`config.mk`:
```
export PLATFORM = asap7
export DESIGN_NAME = lcd_cmd_sequencer_flat
export DESIGN_NICKNAME = d
export VERILOG_FILES = /design/src/rtl/lcd_cmd_sequencer_pkg.sv /design/src/rtl/lcd_cmd_sequencer_if.sv /design/src/rtl/lcd_cmd_sequencer_cmd_fifo.sv /design/src/rtl/lcd_cmd_sequencer.sv /design/src/flat_wrapper.sv
export SDC_FILE = /design/constraint.sdc
export NUM_CORES = 1
export LEC_CHECK = 0
export BUFFER_PORTS_ARGS = -buffer_cell BUFx2_ASAP7_75t_R
export CAP_MARGIN = 20
export CORE_AREA = 1 1 11.2 11.4
export CORNER = WC
export CTS_BUF_LIST = BUFx16f_ASAP7_75t_R
export CTS_CLUSTER_SIZE = 25
export DETAILED_ROUTE_END_ITERATION = 12
export DIE_AREA = 0 0 12.2 12.4
export PLACE_DENSITY = 0.68
export SLEW_MARGIN = 20
export SYNTH_ARGS = -nofsm -noshare
export SYNTH_HDL_FRONTEND = slang
export SYNTH_SLANG_ARGS = --single-unit
export TNS_END_PERCENT = 10
```
`constraint.sdc`:
```
# times in ps, capacitances in fF
create_clock -name clk -period 1160 [get_ports clk]
set_input_delay 232 -clock clk [delete_from_list [all_inputs] [get_ports clk]]
set_output_delay 232 -clock clk [all_outputs]
set_load 1 [all_outputs]
```
`src/rtl/lcd_cmd_sequencer_pkg.sv`:
```
`default_nettype none
// +----------------------------------------------------------------------+
// | lcd_cmd_sequencer_pkg : command codes and FSM encoding               |
// | Revision : 1.0                                                       |
// +----------------------------------------------------------------------+
package lcd_cmd_sequencer_pkg;

  localparam logic [3:0] CMD_WRITE      = 4'd0;
  localparam logic [3:0] CMD_SHIFT_UP   = 4'd1;
  localparam logic [3:0] CMD_SHIFT_DOWN = 4'd2;
  localparam logic [3:0] CMD_SHIFT_LEFT = 4'd3;
  localparam logic [3:0] CMD_SHIFT_RGT  = 4'd4;
  localparam logic [3:0] CMD_MAX        = 4'd5;
  localparam logic [3:0] CMD_MIN        = 4'd6;
  localparam logic [3:0] CMD_AVERAGE    = 4'd7;
  localparam logic [3:0] CMD_ROT_CCW    = 4'd8;
  localparam logic [3:0] CMD_ROT_CW     = 4'd9;
  localparam logic [3:0] CMD_MIRROR_X   = 4'd10;
  localparam logic [3:0] CMD_MIRROR_Y   = 4'd11;

  localparam logic [3:0] DEF_NOP_CODE   = 4'hF;

  typedef enum logic [2:0] {
    ST_IDLE      = 3'd0,
    ST_ISSUE     = 3'd1,
    ST_GUARD     = 3'd2,
    ST_WAIT_BUSY = 3'd3,
    ST_WAIT_DONE = 3'd4,
    ST_FINISH    = 3'd5
  } seq_state_t;

  function automatic logic cmd_is_legal(input logic [3:0] code, input logic [3:0] max_code);
    return (code <= max_code);
  endfunction

endpackage
`default_nettype wire

```
`src/rtl/lcd_cmd_sequencer_if.sv`:
```
`default_nettype none
// +----------------------------------------------------------------------+
// | lcd_cmd_sequencer_if : host command valid/ready stream               |
// | Revision : 1.0                                                       |
// +----------------------------------------------------------------------+
interface lcd_cmd_sequencer_if;
  logic [3:0] in_cmd;
  logic       in_valid;
  logic       in_ready;

  modport master (output in_cmd, output in_valid, input in_ready);
  modport slave  (input in_cmd, input in_valid, output in_ready);
endinterface
`default_nettype wire

```
`src/rtl/lcd_cmd_sequencer_cmd_fifo.sv`:
```
`default_nettype none
// +----------------------------------------------------------------------+
// | lcd_cmd_sequencer_cmd_fifo : synchronous 4-bit command FIFO          |
// | Revision : 1.0                                                       |
// +----------------------------------------------------------------------+
module lcd_cmd_sequencer_cmd_fifo #(
  parameter  int DEPTH = 8,
  localparam int AW    = $clog2(DEPTH),
  localparam int CW    = AW + 1
) (
  input  wire logic          clk,
  input  wire logic          reset,
  input  wire logic          push,
  input  wire logic [3:0]    din,
  input  wire logic          pop,
  output logic      [3:0]    dout,
  output logic               empty,
  output logic      [CW-1:0] count
);

  logic [3:0]    mem [DEPTH];
  logic [AW-1:0] wr_ptr;
  logic [AW-1:0] rd_ptr;
  logic          do_push;
  logic          do_pop;

  assign empty   = (count == '0);
  assign do_push = push && (count != CW'(DEPTH));
  assign do_pop  = pop && !empty;
  assign dout    = mem[rd_ptr];

  always_ff @(posedge clk) begin
    if (do_push) begin
      mem[wr_ptr] <= din;
    end
  end

  // Pointers wrap naturally because DEPTH is a power of two.
  always_ff @(posedge clk or posedge reset) begin
    if (reset) begin
      wr_ptr <= '0;
      rd_ptr <= '0;
      count  <= '0;
    end else begin
      if (do_push) wr_ptr <= wr_ptr + AW'(1);
      if (do_pop)  rd_ptr <= rd_ptr + AW'(1);
      case ({do_push, do_pop})
        2'b10:   count <= count + CW'(1);
        2'b01:   count <= count - CW'(1);
        default: count <= count;
      endcase
    end
  end

endmodule
`default_nettype wire

```
`src/rtl/lcd_cmd_sequencer.sv`:
```
`default_nettype none
// +----------------------------------------------------------------------+
// | lcd_cmd_sequencer : queues host commands, issues them to LCD_CTRL    |
// | Revision : 1.0                                                       |
// +----------------------------------------------------------------------+
module lcd_cmd_sequencer
  import lcd_cmd_sequencer_pkg::*;
#(
  parameter int         FIFO_DEPTH = 8,
  parameter logic [3:0] NOP_CODE   = DEF_NOP_CODE,
  parameter logic [3:0] MAX_CMD    = CMD_MIRROR_Y,
  parameter int         CNT_W      = 8
) (
  input  wire logic             clk,
  input  wire logic             reset,
  lcd_cmd_sequencer_if.slave    host,
  input  wire logic             lcd_busy,
  input  wire logic             lcd_done,
  output logic      [3:0]       lcd_cmd,
  output logic                  lcd_cmd_valid,
  output logic                  seq_done,
  output logic      [CNT_W-1:0] issued_cnt,
  output logic                  err_illegal
);

  localparam int CW = $clog2(FIFO_DEPTH) + 1;

  seq_state_t    state;
  logic [3:0]    fifo_head;
  logic          fifo_empty;
  logic [CW-1:0] fifo_count;
  logic          fifo_full;
  logic          accept;
  logic          legal;
  logic          push;
  logic          pop;

  assign fifo_full     = (fifo_count == CW'(FIFO_DEPTH));
  assign host.in_ready = !fifo_full && (state != ST_FINISH);
  assign accept        = host.in_valid && host.in_ready;
  assign legal         = cmd_is_legal(host.in_cmd, MAX_CMD);
  assign push          = accept && legal;
  assign pop           = (state == ST_IDLE) && !fifo_empty && !lcd_busy;

  lcd_cmd_sequencer_cmd_fifo #(
    .DEPTH (FIFO_DEPTH)
  ) u_fifo (
    .clk   (clk),
    .reset (reset),
    .push  (push),
    .din   (host.in_cmd),
    .pop   (pop),
    .dout  (fifo_head),
    .empty (fifo_empty),
    .count (fifo_count)
  );

  // lcd_cmd still holds the issued code during ISSUE, so it selects the successor state.
  always_ff @(posedge clk or posedge reset) begin
    if (reset) begin
      state         <= ST_IDLE;
      lcd_cmd       <= NOP_CODE;
      lcd_cmd_valid <= 1'b0;
      seq_done      <= 1'b0;
      issued_cnt    <= '0;
      err_illegal   <= 1'b0;
    end else begin
      if (accept && !legal) err_illegal <= 1'b1;
      case (state)
        ST_IDLE: begin
          if (pop) begin
            lcd_cmd       <= fifo_head;
            lcd_cmd_valid <= 1'b1;
            state         <= ST_ISSUE;
          end
        end
        ST_ISSUE: begin
          lcd_cmd       <= NOP_CODE;
          lcd_cmd_valid <= 1'b0;
          if (issued_cnt != '1) issued_cnt <= issued_cnt + CNT_W'(1);
          state <= (lcd_cmd == CMD_WRITE) ? ST_WAIT_DONE : ST_GUARD;
        end
        ST_GUARD: begin
          state <= ST_WAIT_BUSY;
        end
        ST_WAIT_BUSY: begin
          if (!lcd_busy) state <= ST_IDLE;
        end
        ST_WAIT_DONE: begin
          if (lcd_done) begin
            seq_done <= 1'b1;
            state    <= ST_FINISH;
          end
        end
        ST_FINISH: begin
          state <= ST_FINISH;
        end
        default: begin
          state         <= ST_IDLE;
          lcd_cmd       <= NOP_CODE;
          lcd_cmd_valid <= 1'b0;
        end
      endcase
    end
  end

endmodule
`default_nettype wire

```
`src/flat_wrapper.sv`:
```
// flat-port wrapper written by rule: the top's interface ports become plain ports
module lcd_cmd_sequencer_flat import lcd_cmd_sequencer_pkg::*;
#(
  parameter int         FIFO_DEPTH = 8,
  parameter logic [3:0] NOP_CODE   = DEF_NOP_CODE,
  parameter logic [3:0] MAX_CMD    = CMD_MIRROR_Y,
  parameter int         CNT_W      = 8
)
  (clk, reset, lcd_busy, lcd_done, lcd_cmd, lcd_cmd_valid, seq_done, issued_cnt, err_illegal, host_in_cmd, host_in_valid, host_in_ready);
  lcd_cmd_sequencer_if host_i ();
  input  wire logic clk;
  input  wire logic reset;
  input  wire logic lcd_busy;
  input  wire logic lcd_done;
  output logic      [3:0] lcd_cmd;
  output logic lcd_cmd_valid;
  output logic seq_done;
  output logic      [CNT_W-1:0] issued_cnt;
  output logic err_illegal;
  input wire logic [$bits(host_i.in_cmd)-1:0] host_in_cmd;
  input wire logic [$bits(host_i.in_valid)-1:0] host_in_valid;
  output wire logic [$bits(host_i.in_ready)-1:0] host_in_ready;
  assign host_i.in_cmd = host_in_cmd;
  assign host_i.in_valid = host_in_valid;
  assign host_in_ready = host_i.in_ready;
  lcd_cmd_sequencer #(.FIFO_DEPTH(FIFO_DEPTH), .NOP_CODE(NOP_CODE), .MAX_CMD(MAX_CMD), .CNT_W(CNT_W)) u_core (.clk(clk), .reset(reset), .host(host_i), .lcd_busy(lcd_busy), .lcd_done(lcd_done), .lcd_cmd(lcd_cmd), .lcd_cmd_valid(lcd_cmd_valid), .seq_done(seq_done), .issued_cnt(issued_cnt), .err_illegal(err_illegal));
endmodule
```
==> results of run 1 <==
worst max-delay path, stage by stage, from the launching register on:
cell         delay (ps)
DFFASRHQNx1         133
INVx2                37
AO32x1               95
INVx5                39
BUFx2                41
area by class of cell:
type | count | area (um^2)
Tie cell | 28 | 1.22
Multi-Input combinational cell | 200 | 20.8
Inverter | 52 | 2.42
Timing Repair Buffer | 25 | 1.82
Sequential cell | 60 | 19.9
Clock buffer | 9 | 2.89
Clock inverter | 7 | 0.467
Tap cell | 76 | 2.22
Fill cell | 532 | 52.4
stage by stage:
stage          utilization  setup WS [ps]
4_1_cts              0.497            516
5_1_grt              0.497            499
6_report             0.497            517
3_3_place_gp         0.465            546
2_1_floorplan            -            567
3_5_place_dp         0.465            536
sequential cells by signal, summed over array words and instances, names as in the netlist:
| register | count |
|---|---|
| u_core.u_fifo.mem | 32 |
| u_core.u_fifo.wr_ptr | 3 |
| u_core.state | 3 |
| u_core.issued_cnt | 8 |
| u_core.err_illegal | 1 |
| u_core.u_fifo.rd_ptr | 3 |
| u_core.lcd_cmd | 4 |
| u_core.u_fifo.count | 4 |
| u_core.lcd_cmd_valid | 1 |
| u_core.seq_done | 1 |
layout by cell type (no fill, tap or decap), types with 3 or more instances in the layout:
master and n:
INVx3 5, OA21x2 28, AOI21x1 3, INVx1 49, OR3x1 9, AND4x1 3
OAI21x1 7, BUFx16f 9, NAND2x1 38, AND2x2 9, DFFHQNx1 32, AO21x2 11
OA211x2 9, TIEHIx1 28, AO21x1 21, XNOR2x2 8, INVx2 3, DFFASRHQNx1 28
OA33x2 4, BUFx2 25, AND3x1 6, NOR2x1 22
worst min path at each step:
| stage | from | to |
|---|---|---|
| final | u_core.u_fifo.mem[7][1] | u_core.u_fifo.mem[7][1] |
| after global placement | u_core.u_fifo.mem[7][0] | u_core.u_fifo.mem[7][0] |
| after CTS | u_core.u_fifo.mem[7][1] | u_core.u_fifo.mem[7][1] |
| after global routing | u_core.u_fifo.mem[7][0] | u_core.u_fifo.mem[7][0] |
| after detailed placement | u_core.u_fifo.mem[7][1] | u_core.u_fifo.mem[7][1] |
| after floorplan | u_core.u_fifo.mem[7][0] | u_core.u_fifo.mem[7][0] |
per-layer routing:
| metal | vias to the layer above | part of all wire | track usage |
|---|---|---|---|
| M1 | 1148 | - | - |
| M2 | 1519 | 0.45 | 0.147 |
| M3 | 101 | 0.47 | 0.120 |
| M4 | 15 | 0.054 | 0.0161 |
| M5 | 0 | 0.023 | 0.0235 |
| M6 | 0 | 0 | 0 |
| M7 | - | 0 | 0 |
cells by family (layout without fill, tap and decap cells):
| group | count (synthesis) | count (layout) |
|---|---|---|
| other | 1 | 28 |
| AND/OR/NAND/NOR | 103 | 103 |
| adder cells (fa/ha/maj) | 1 | 1 |
| XOR/XNOR | 10 | 10 |
| flip-flops | 60 | 60 |
| buffers and inverters | 72 | 93 |
| AO/OA/AOI/OAI | 86 | 86 |
where the power goes:
group	total, W	internal (W)	switching (W)	leakage (nW)
Combinational	0.000106	0.0000599	0.0000461	286
Clock	0.0000658	0.0000431	0.0000226	70.0
Sequential	0.000109	0.0000867	0.0000221	171
==> flow_metrics.tcl, run 1 <==
set metrics [dict create \
    status "finished clean" \
    finalNetCount 386 \
    post_synth_inst_count 333 \
    floorplan.die.width_um 12.2 \
    register_bit_count_reported_by_yosys 60 \
    crit_path_max_fanout 11 \
    wl_per_cell_um 1.59 \
    via_count_of_the_first_global_routing_pass 2710 \
    root_buffer_master "BUFx16f" \
    m3_length_um 341 \
    fin_clk_skew_ps 4.14 \
    postPlaceCellArea_um2 48.4 \
    cts.reportedPaths.clkPinSlew_ps 14 \
    drt_drc_violations_left 0 \
    ir_worst_vdd_uv 1790 \
    cts_inserted_buffers 9 \
    cts.htree.levels 3 \
    synth_commonest_cells "INVx1 (49), NAND2x1 (38), DFFHQNx1 (32), DFFASRHQNx1 (28), OA21x2 (28)" \
    rr_endpoint "u_core.u_fifo.count[2]" \
    dr.first_iter.drc_count 64 \
    setup.worst_path.end "host_in_ready" \
    cp.required_ps 928 \
    postCtsHoldBufs 0 \
    netlist_area_um2 45.4 \
    finish.instance_area_um2 51.8 \
    synth_top_cell_area_share 0.234 \
    floorplan.core_area_um2 104 \
    drv_slew 0 \
    core.rowCount 38 \
    antenna-diode-count 0 \
    synthesized_area_fraction_occupied_by_ao_oa_aoi_and_oai_cells 0.199 \
    post_synthesis_adder_cell_area_fraction 0.00450 \
    hold_violations 0 \
    flow.area_growth_from_synthesis_pct 14.0 \
    post-route-period-util 0.555 \
    numPortBuffers 24 \
    yosys.area.top_type "DFFASRHQNx1" \
    grt_setup_unrepaired "no" \
    r2r-start "u_core.state[0]" \
    place.detailed.hpwl_um 521 \
    synth_ff_type "DFFHQNx1" \
    worst-setup-path-type "flip-flop to primary output" \
    syn_area_per_cell_um2 0.136 \
    cts_tree "done" \
    synth.most_common_cell "INVx1" \
    r2r_setup_slack_ps 586 \
    synthesis.yosys.warnings 1 \
    dieHeight_um 12.4 \
    clkLatencyLatePin_ps 64 \
    grt_start_max_net_pins 35 \
    time_the_final_worst_path_needs_with_i_o_delays_and_setup_ps 643 \
    async_flop_share 0.467 \
    post_synth_main_area_contributors "DFFASRHQNx1 (23%), DFFHQNx1 (21%), NAND2x1 (7.3%)" \
    post-cts-setup-buffer-count 0 \
    top_level_ports 25 \
    detailroute.via_count 2783 \
    dominant_combinational_cell_family_by_area_after_synthesis "simple AND/OR/NAND/NOR gates" \
    critPathLaunch "u_core.state[0]" \
    power_per_cell_area_mw_per_mm2 5430 \
    cts_max_path_buffers 2 \
    setup.worst_path.start_class "flip-flop" \
    ff2ff_path_depth 9 \
    setup_viol_count_final 0 \
    total_grt_overflow 0 \
    hold-path-cell-count 1 \
    floorplan.die_area_um2 151 \
    critPathArrivalTime_ps 411 \
    total_power_w 0.000281 \
    worst_setup_path_end_kind "primary output" \
    global_route.usage.total 0.0623 \
    tns_ps 0 \
    fmax_ghz 1.55 \
    antenna_left 0 \
    drive_above_1_share 0.323 \
    drt_pre_antenna_iters 3 \
    instances_no_fill 457 \
    hold_ws_ps 76.1 \
    cts_num_sinks 60 \
    amount_of_wire_on_m4_after_detailed_routing_um 39 \
    timing_worst_slew_pin_value_ps 218 \
    wl_m2_um 326 \
    power_leakage_nw 527 \
    numPlacedInstances 441 \
    ys_types 38 \
    avgViaCountPerCell 6.09 \
    cts-resized-gates 0 \
    yosys.area_share.simple 0.218 \
    part_of_the_yosys_area_used_for_sequential_elements 0.439 \
    post_synth_xor_area_fraction 0.0360 \
    initial_cell_density_of_the_core 0.436 \
    min-delay-path-class "flip-flop to flip-flop" \
    wire_length_of_the_first_global_routing_pass_um 1220 \
    place_congestion 0.515 \
    totalWireLength_um 725 \
    maxCapViolations 0 \
    timing.max_slew.rel_slack 0.317 \
]
Power figures use the tool's default switching activity.
==> run 2: changes to the inputs <==
==> constraint.sdc (replaced) <==
# times in ps, capacitances in fF
create_clock -name clk -period 650 [get_ports clk]
set_input_delay 130 -clock clk [delete_from_list [all_inputs] [get_ports clk]]
set_output_delay 130 -clock clk [all_outputs]
set_load 1 [all_outputs]
==> run 2 against run 1 <==
Hold slack gained 0.23 ps. Critical path type is now flip-flop to flip-flop. Largest power group is now combinational logic. Core utilization is 0.35 points higher. Cell count is 0.44% higher. Highest routed layer unchanged. Clock power grew 88%.
==> flow_metrics.tcl, run 2 (synthesis results as in run 1) <==
set metrics [dict create \
    status "finished clean" \
    setup.worst_path.start_class "flip-flop" \
    power.combinational.fraction 0.381 \
    worst_setup_path_end_kind "flip-flop" \
    drt_pre_antenna_iters 2 \
    via_count_of_the_first_global_routing_pass 2551 \
    count_of_filler_cells_inserted_in_the_layout 538 \
    antenna-diode-count 0 \
    timing.max_slew.rel_slack 0.298 \
    top_level_ports 25 \
    pwr-share-seq 0.375 \
    switching_share 0.317 \
    final_critical_path_setup_slack_ps 91.6 \
    cts-resized-gates 0 \
    cts_max_path_buffers 2 \
    dr.first_iter.drc_count 28 \
    crit_path_max_incr_delay_ps 140 \
    floorplan.die_area_um2 151 \
    power_report.internal_total_w 0.000347 \
    cts_tree "done" \
    layout_commonest_cell "INVx1" \
    power_leakage_nw 534 \
    total_grt_overflow 0 \
    layout.area.seq_um2 19.9 \
    crit_path_max_fanout 11 \
    fmax_ghz 1.79 \
    power_per_cell_area_mw_per_mm2 9760 \
    cts.reportedPaths.clkPinSlew_ps 14 \
    totalWireLength_um 721 \
    power_share_of_the_clock_group 0.244 \
    place.detailed.hpwl_um 524 \
    grt_start_max_net_pins 35 \
    crit_path_frequent_cell "INVx5" \
    drive_above_1_share 0.324 \
    core.rowCount 38 \
    worst_hold_startpoint "u_core.u_fifo.mem[7][0]" \
    detailroute.via_count 2913 \
    flow.area_growth_from_synthesis_pct 14.8 \
    hold_violations 0 \
    wire_length_of_the_first_global_routing_pass_um 1180 \
    root_buffer_master "BUFx16f" \
    antenna_left 0 \
    wl_per_cell_um 1.57 \
    numPortBuffers 24 \
    critPathArrivalTime_ps 591 \
    total_power_w 0.000509 \
    registers.top_by_ff_count "u_core.u_fifo.mem" \
    ir_worst_vdd_uv 3120 \
    cts_inserted_buffers 9 \
    time_the_final_worst_path_needs_with_i_o_delays_and_setup_ps 558 \
    tns_ps 0 \
    finalNetCount 388 \
    place_congestion 0.554 \
    critPathLaunch "u_core.state[2]" \
    cp.required_ps 682 \
    path_cells "INVx5 -> AO32x1 -> INVx5 -> AO21x1 -> INVx1 -> FAx1 -> OR4x2 -> OAI21x1 -> XNOR2x2" \
    maxCapViolations 0 \
    dieHeight_um 12.4 \
    clkLatencyLatePin_ps 65 \
    finish.utilization 0.500 \
    power_switching_w 0.000161 \
    min-delay-path-class "flip-flop to flip-flop" \
    cts_num_sinks 60 \
    grt_setup_unrepaired "no" \
    timing_worst_slew_pin_value_ps 224 \
    avgViaCountPerCell 6.35 \
    postCtsHoldBufs 0 \
    largest_register_ffs 32 \
    groute.layer.m2.usage 0.145 \
    post-route-period-util 0.859 \
    multiInputGateArea_um2 20.8 \
    grt.m3_usage 0.114 \
    worst-setup-path-type "flip-flop to flip-flop" \
    floorplan.die.width_um 12.2 \
    peak_usage_layer_in_the_global_routing_report "M2" \
    cts.htree.levels 3 \
    top_regs "u_core.u_fifo.mem x32, u_core.issued_cnt x8" \
    drv_slew 0 \
    floorplan.core_area_um2 104 \
    initial_cell_density_of_the_core 0.436 \
    fin_clk_skew_ps 5.16 \
    global_route.usage.total 0.0601 \
    grt_use_m4 0.0211 \
    post-cts-setup-buffer-count 0 \
    r2r-start "u_core.state[2]" \
    worstPathBufferInverterCount 3 \
    critical-path-top-delay-family "compound AO/OA/AOI/OAI gates" \
    drt_drc_violations_left 0 \
    critical-path-slowest-cell "DFFASRHQNx1" \
    dp_slack_ps 94.1 \
    final_cell_mix "INVx1 (50), NAND2x1 (38), DFFHQNx1 (32)" \
    setup_viol_count_final 0 \
]
==> run 2: power by group through the flow <==
stage / registers (W) / logic, W / clock network (W)
6_report: 0.000191 / 0.000194 / 0.000124
5_1_grt: 0.000194 / 0.000204 / 0.000128
4_1_cts: 0.000191 / 0.000195 / 0.000125
3_5_place_dp: 0.000193 / 0.000194 / 0
3_3_place_gp: 0.000192 / 0.000193 / 0
2_1_floorplan: 0.000185 / 0.000182 / 0
==> run 2: layout make-up <==
type | count | area share
well taps | 76 | 0.0425
inverters | 52 | 0.0464
multi-input cells | 200 | 0.399
repair buffers | 27 | 0.0378
flip-flops and latches | 60 | 0.383
tie cells | 28 | 0.0235
clock buffers | 10 | 0.0615
clock inverters | 6 | 0.00699
==> run 2: routing by layer <==
layer	vias to the layer above	routed length [um]
M7	-	0
M6	0	0
M5	0	13
M4	19	56
M3	122	343
M2	1619	307
M1	1153	-
==> run 2: metrics by stage <==
| step | std cells | hold slack [ps] | instance area (um^2) |
|---|---|---|---|
| 2_1_floorplan | 360 | 74.2 | 46.6 |
| 3_5_place_dp | 443 | 76.8 | 48.6 |
| 3_3_place_gp | 443 | 76.5 | 48.6 |
| 4_1_cts | 459 | 77.1 | 52.1 |
| 5_1_grt | 459 | 78.9 | 52.1 |
| 6_report | 459 | 76.3 | 52.1 |
==> run 2: final timing paths <==
path	cells past startpoint	to	slack (ps)
worst min-delay path	1	u_core.u_fifo.mem[7][0]	76
worst min register to register	1	u_core.u_fifo.mem[7][0]	76
worst max-delay path	9	u_core.u_fifo.count[2]	92
worst max register to register	9	u_core.u_fifo.count[2]	92
max in group asynchronous	2	u_core.lcd_cmd[2]	436
min in group asynchronous	2	u_core.issued_cnt[7]	119
==> run 2: worst reg2reg max path, stage delays in order (launching register included) <==
cell and delay [ps]:
DFFASRHQNx1 140, INVx5 28, AO32x1 87, INVx5 38, AO21x1 49, INVx1 25, FAx1 37, OR4x2 74
OAI21x1 15, XNOR2x2 36
==> run 3: changes to the inputs <==
--- a/config.mk
+++ b/config.mk
@@ -7,12 +7,12 @@
 export LEC_CHECK = 0
 export BUFFER_PORTS_ARGS = -buffer_cell BUFx2_ASAP7_75t_R
 export CAP_MARGIN = 20
-export CORE_AREA = 1 1 11.2 11.4
+export CORE_AREA = 1.5 1.5 11.7 11.9
 export CORNER = WC
 export CTS_BUF_LIST = BUFx16f_ASAP7_75t_R
-export CTS_CLUSTER_SIZE = 25
+export CTS_CLUSTER_SIZE = 28
 export DETAILED_ROUTE_END_ITERATION = 12
-export DIE_AREA = 0 0 12.2 12.4
+export DIE_AREA = 0 0 13.2 13.4
 export PLACE_DENSITY = 0.68
 export SLEW_MARGIN = 20
 export SYNTH_ARGS = -nofsm -noshare
==> run 3 against run 2 <==
Setup slack improved by 2.6 ps. Clock power up 4%. Critical path depth did not move. Die area is 17% higher. Cell count is the same. Maximum frequency increased by 0.48%. Flip-flop and latch count is the same. Count of clock-buffer cells in the layout did not move. Via count decreased by 2.2%. Combinational power barely moved. Clock skew decreased by 0.13 ps.
==> flow_metrics.tcl, run 3 (synthesis results as in run 1) <==
set metrics [dict create \
    hold_violations 0 \
    power_switching_w 0.000166 \
    floorplan.die_area_um2 177 \
    cts_tree "done" \
    wl_per_cell_um 1.60 \
    top_regs "u_core.u_fifo.mem x32, u_core.issued_cnt x8" \
    core.rowCount 38 \
    detailroute.via_count 2848 \
    drive_above_1_share 0.329 \
    pwr-share-seq 0.377 \
    place_congestion 0.548 \
    power_share_of_the_clock_group 0.252 \
    status "finished clean" \
    drt_pre_antenna_iters 4 \
    setup_viol_count_final 0 \
    floorplan.die.width_um 13.2 \
    postCtsHoldBufs 0 \
    fmax_ghz 1.80 \
    finalNetCount 388 \
    drt_drc_violations_left 0 \
    avgViaCountPerCell 6.20 \
    timing.max_slew.rel_slack 0.398 \
    antenna-diode-count 0 \
    worst-setup-path-type "flip-flop to flip-flop" \
    registers.top_by_ff_count "u_core.u_fifo.mem" \
    tns_ps 0 \
    floorplan.core_area_um2 104 \
    power_report.internal_total_w 0.000349 \
    clkLatencyLatePin_ps 65 \
    fin_clk_skew_ps 5.03 \
    critPathArrivalTime_ps 590 \
    cts_num_sinks 60 \
    place.detailed.hpwl_um 544 \
    timing_worst_slew_pin_value_ps 193 \
    global_route.usage.total 0.0520 \
    crit_path_max_fanout 11 \
    time_the_final_worst_path_needs_with_i_o_delays_and_setup_ps 556 \
    cp.required_ps 684 \
    post-cts-setup-buffer-count 0 \
    root_buffer_master "BUFx16f" \
    cts-resized-gates 0 \
    flow.area_growth_from_synthesis_pct 15.7 \
    antenna_left 0 \
    dr.first_iter.drc_count 62 \
    grt_start_max_net_pins 29 \
    cts_max_path_buffers 2 \
    min-delay-path-class "flip-flop to flip-flop" \
    worst_setup_path_end_kind "flip-flop" \
    post-route-period-util 0.855 \
    drv_slew 0 \
    layout_commonest_cell "INVx1" \
    wire_length_of_the_first_global_routing_pass_um 1220 \
    total_grt_overflow 0 \
    hold_ws_ps 77.7 \
    cts.reportedPaths.clkPinSlew_ps 15 \
    final_cell_mix "INVx1 (48), NAND2x1 (38), DFFHQNx1 (32)" \
    power.combinational.fraction 0.371 \
    dieHeight_um 13.4 \
    total_power_w 0.000515 \
    numPortBuffers 24 \
    cts.htree.levels 3 \
    grt_setup_unrepaired "no" \
    setup.worst_path.start_class "flip-flop" \
    via_count_of_the_first_global_routing_pass 2603 \
    cts_inserted_buffers 9 \
    largest_register_ffs 32 \
    totalWireLength_um 734 \
    maxCapViolations 0 \
    top_level_ports 25 \
    initial_cell_density_of_the_core 0.436 \
    ir_worst_vdd_uv 3850 \
    switching_share 0.322 \
    power_per_cell_area_mw_per_mm2 9800 \
    power_leakage_nw 539 \
]
[run 3: layout make-up]
class                      instances  area, um^2
inverter                          52        2.42
timing repair buffer              27        2.01
multi-input combinational        200        20.8
fill                             530        51.6
sequential                        60        19.9
tie                               28        1.22
clock buffer                      10        3.21
clock inverter                     6       0.729
tap                               76        2.22
[run 3: through the flow]
step,cell area (um^2),util,worst slack [ps],std cells
finish,52.5,0.504,94.2,459
global placement,48.6,0.467,102,443
floorplan,46.6,-,136,360
detailed placement,48.6,0.467,94.6,443
CTS,52.5,0.504,95.1,459
global route,52.5,0.504,77.6,459
[run 3: per-layer routing]
layer / share of wire / routed length (um) / vias to the layer above / global-route usage
M7: 0 / 0 / - / 0
M5: 0.014 / 10 / 0 / 0.0113
M1: - / - / 1151 / -
M6: 0 / 0 / 0 / 0
M2: 0.45 / 330 / 1568 / 0.122
M3: 0.47 / 343 / 117 / 0.0985
M4: 0.067 / 49 / 12 / 0.0225
[run 3: power groups by stage]
stage	sequential, W	combinational [W]	clock [W]
final	0.000194	0.000191	0.000129
after global routing	0.000198	0.000202	0.000134
after CTS	0.000194	0.000192	0.000131
after detailed placement	0.000196	0.000191	0
after global placement	0.000195	0.000190	0
after floorplan	0.000185	0.000182	0
[run 3: final timing paths]
check / from / cells past startpoint / slack (ps) / end
worst max-delay path: u_core.state[2] / 9 / 94 / u_core.u_fifo.count[2]
worst min-delay path: u_core.u_fifo.mem[7][0] / 1 / 78 / u_core.u_fifo.mem[7][0]
worst max register to register: u_core.state[2] / 9 / 94 / u_core.u_fifo.count[2]
worst min register to register: u_core.u_fifo.mem[7][0] / 1 / 78 / u_core.u_fifo.mem[7][0]
max in group asynchronous: reset / 2 / 441 / u_core.lcd_cmd[0]
min in group asynchronous: reset / 2 / 116 / u_core.issued_cnt[6]
[run 3: worst max-delay path, stage by stage (launching register included)]
cell and delay [ps]:
DFFASRHQNx1 140, INVx5 28, AO32x1 87, INVx5 36, AO21x1 48, INVx1 24
FAx1 36, OR4x2 73, OAI21x1 16, XNOR2x2 36
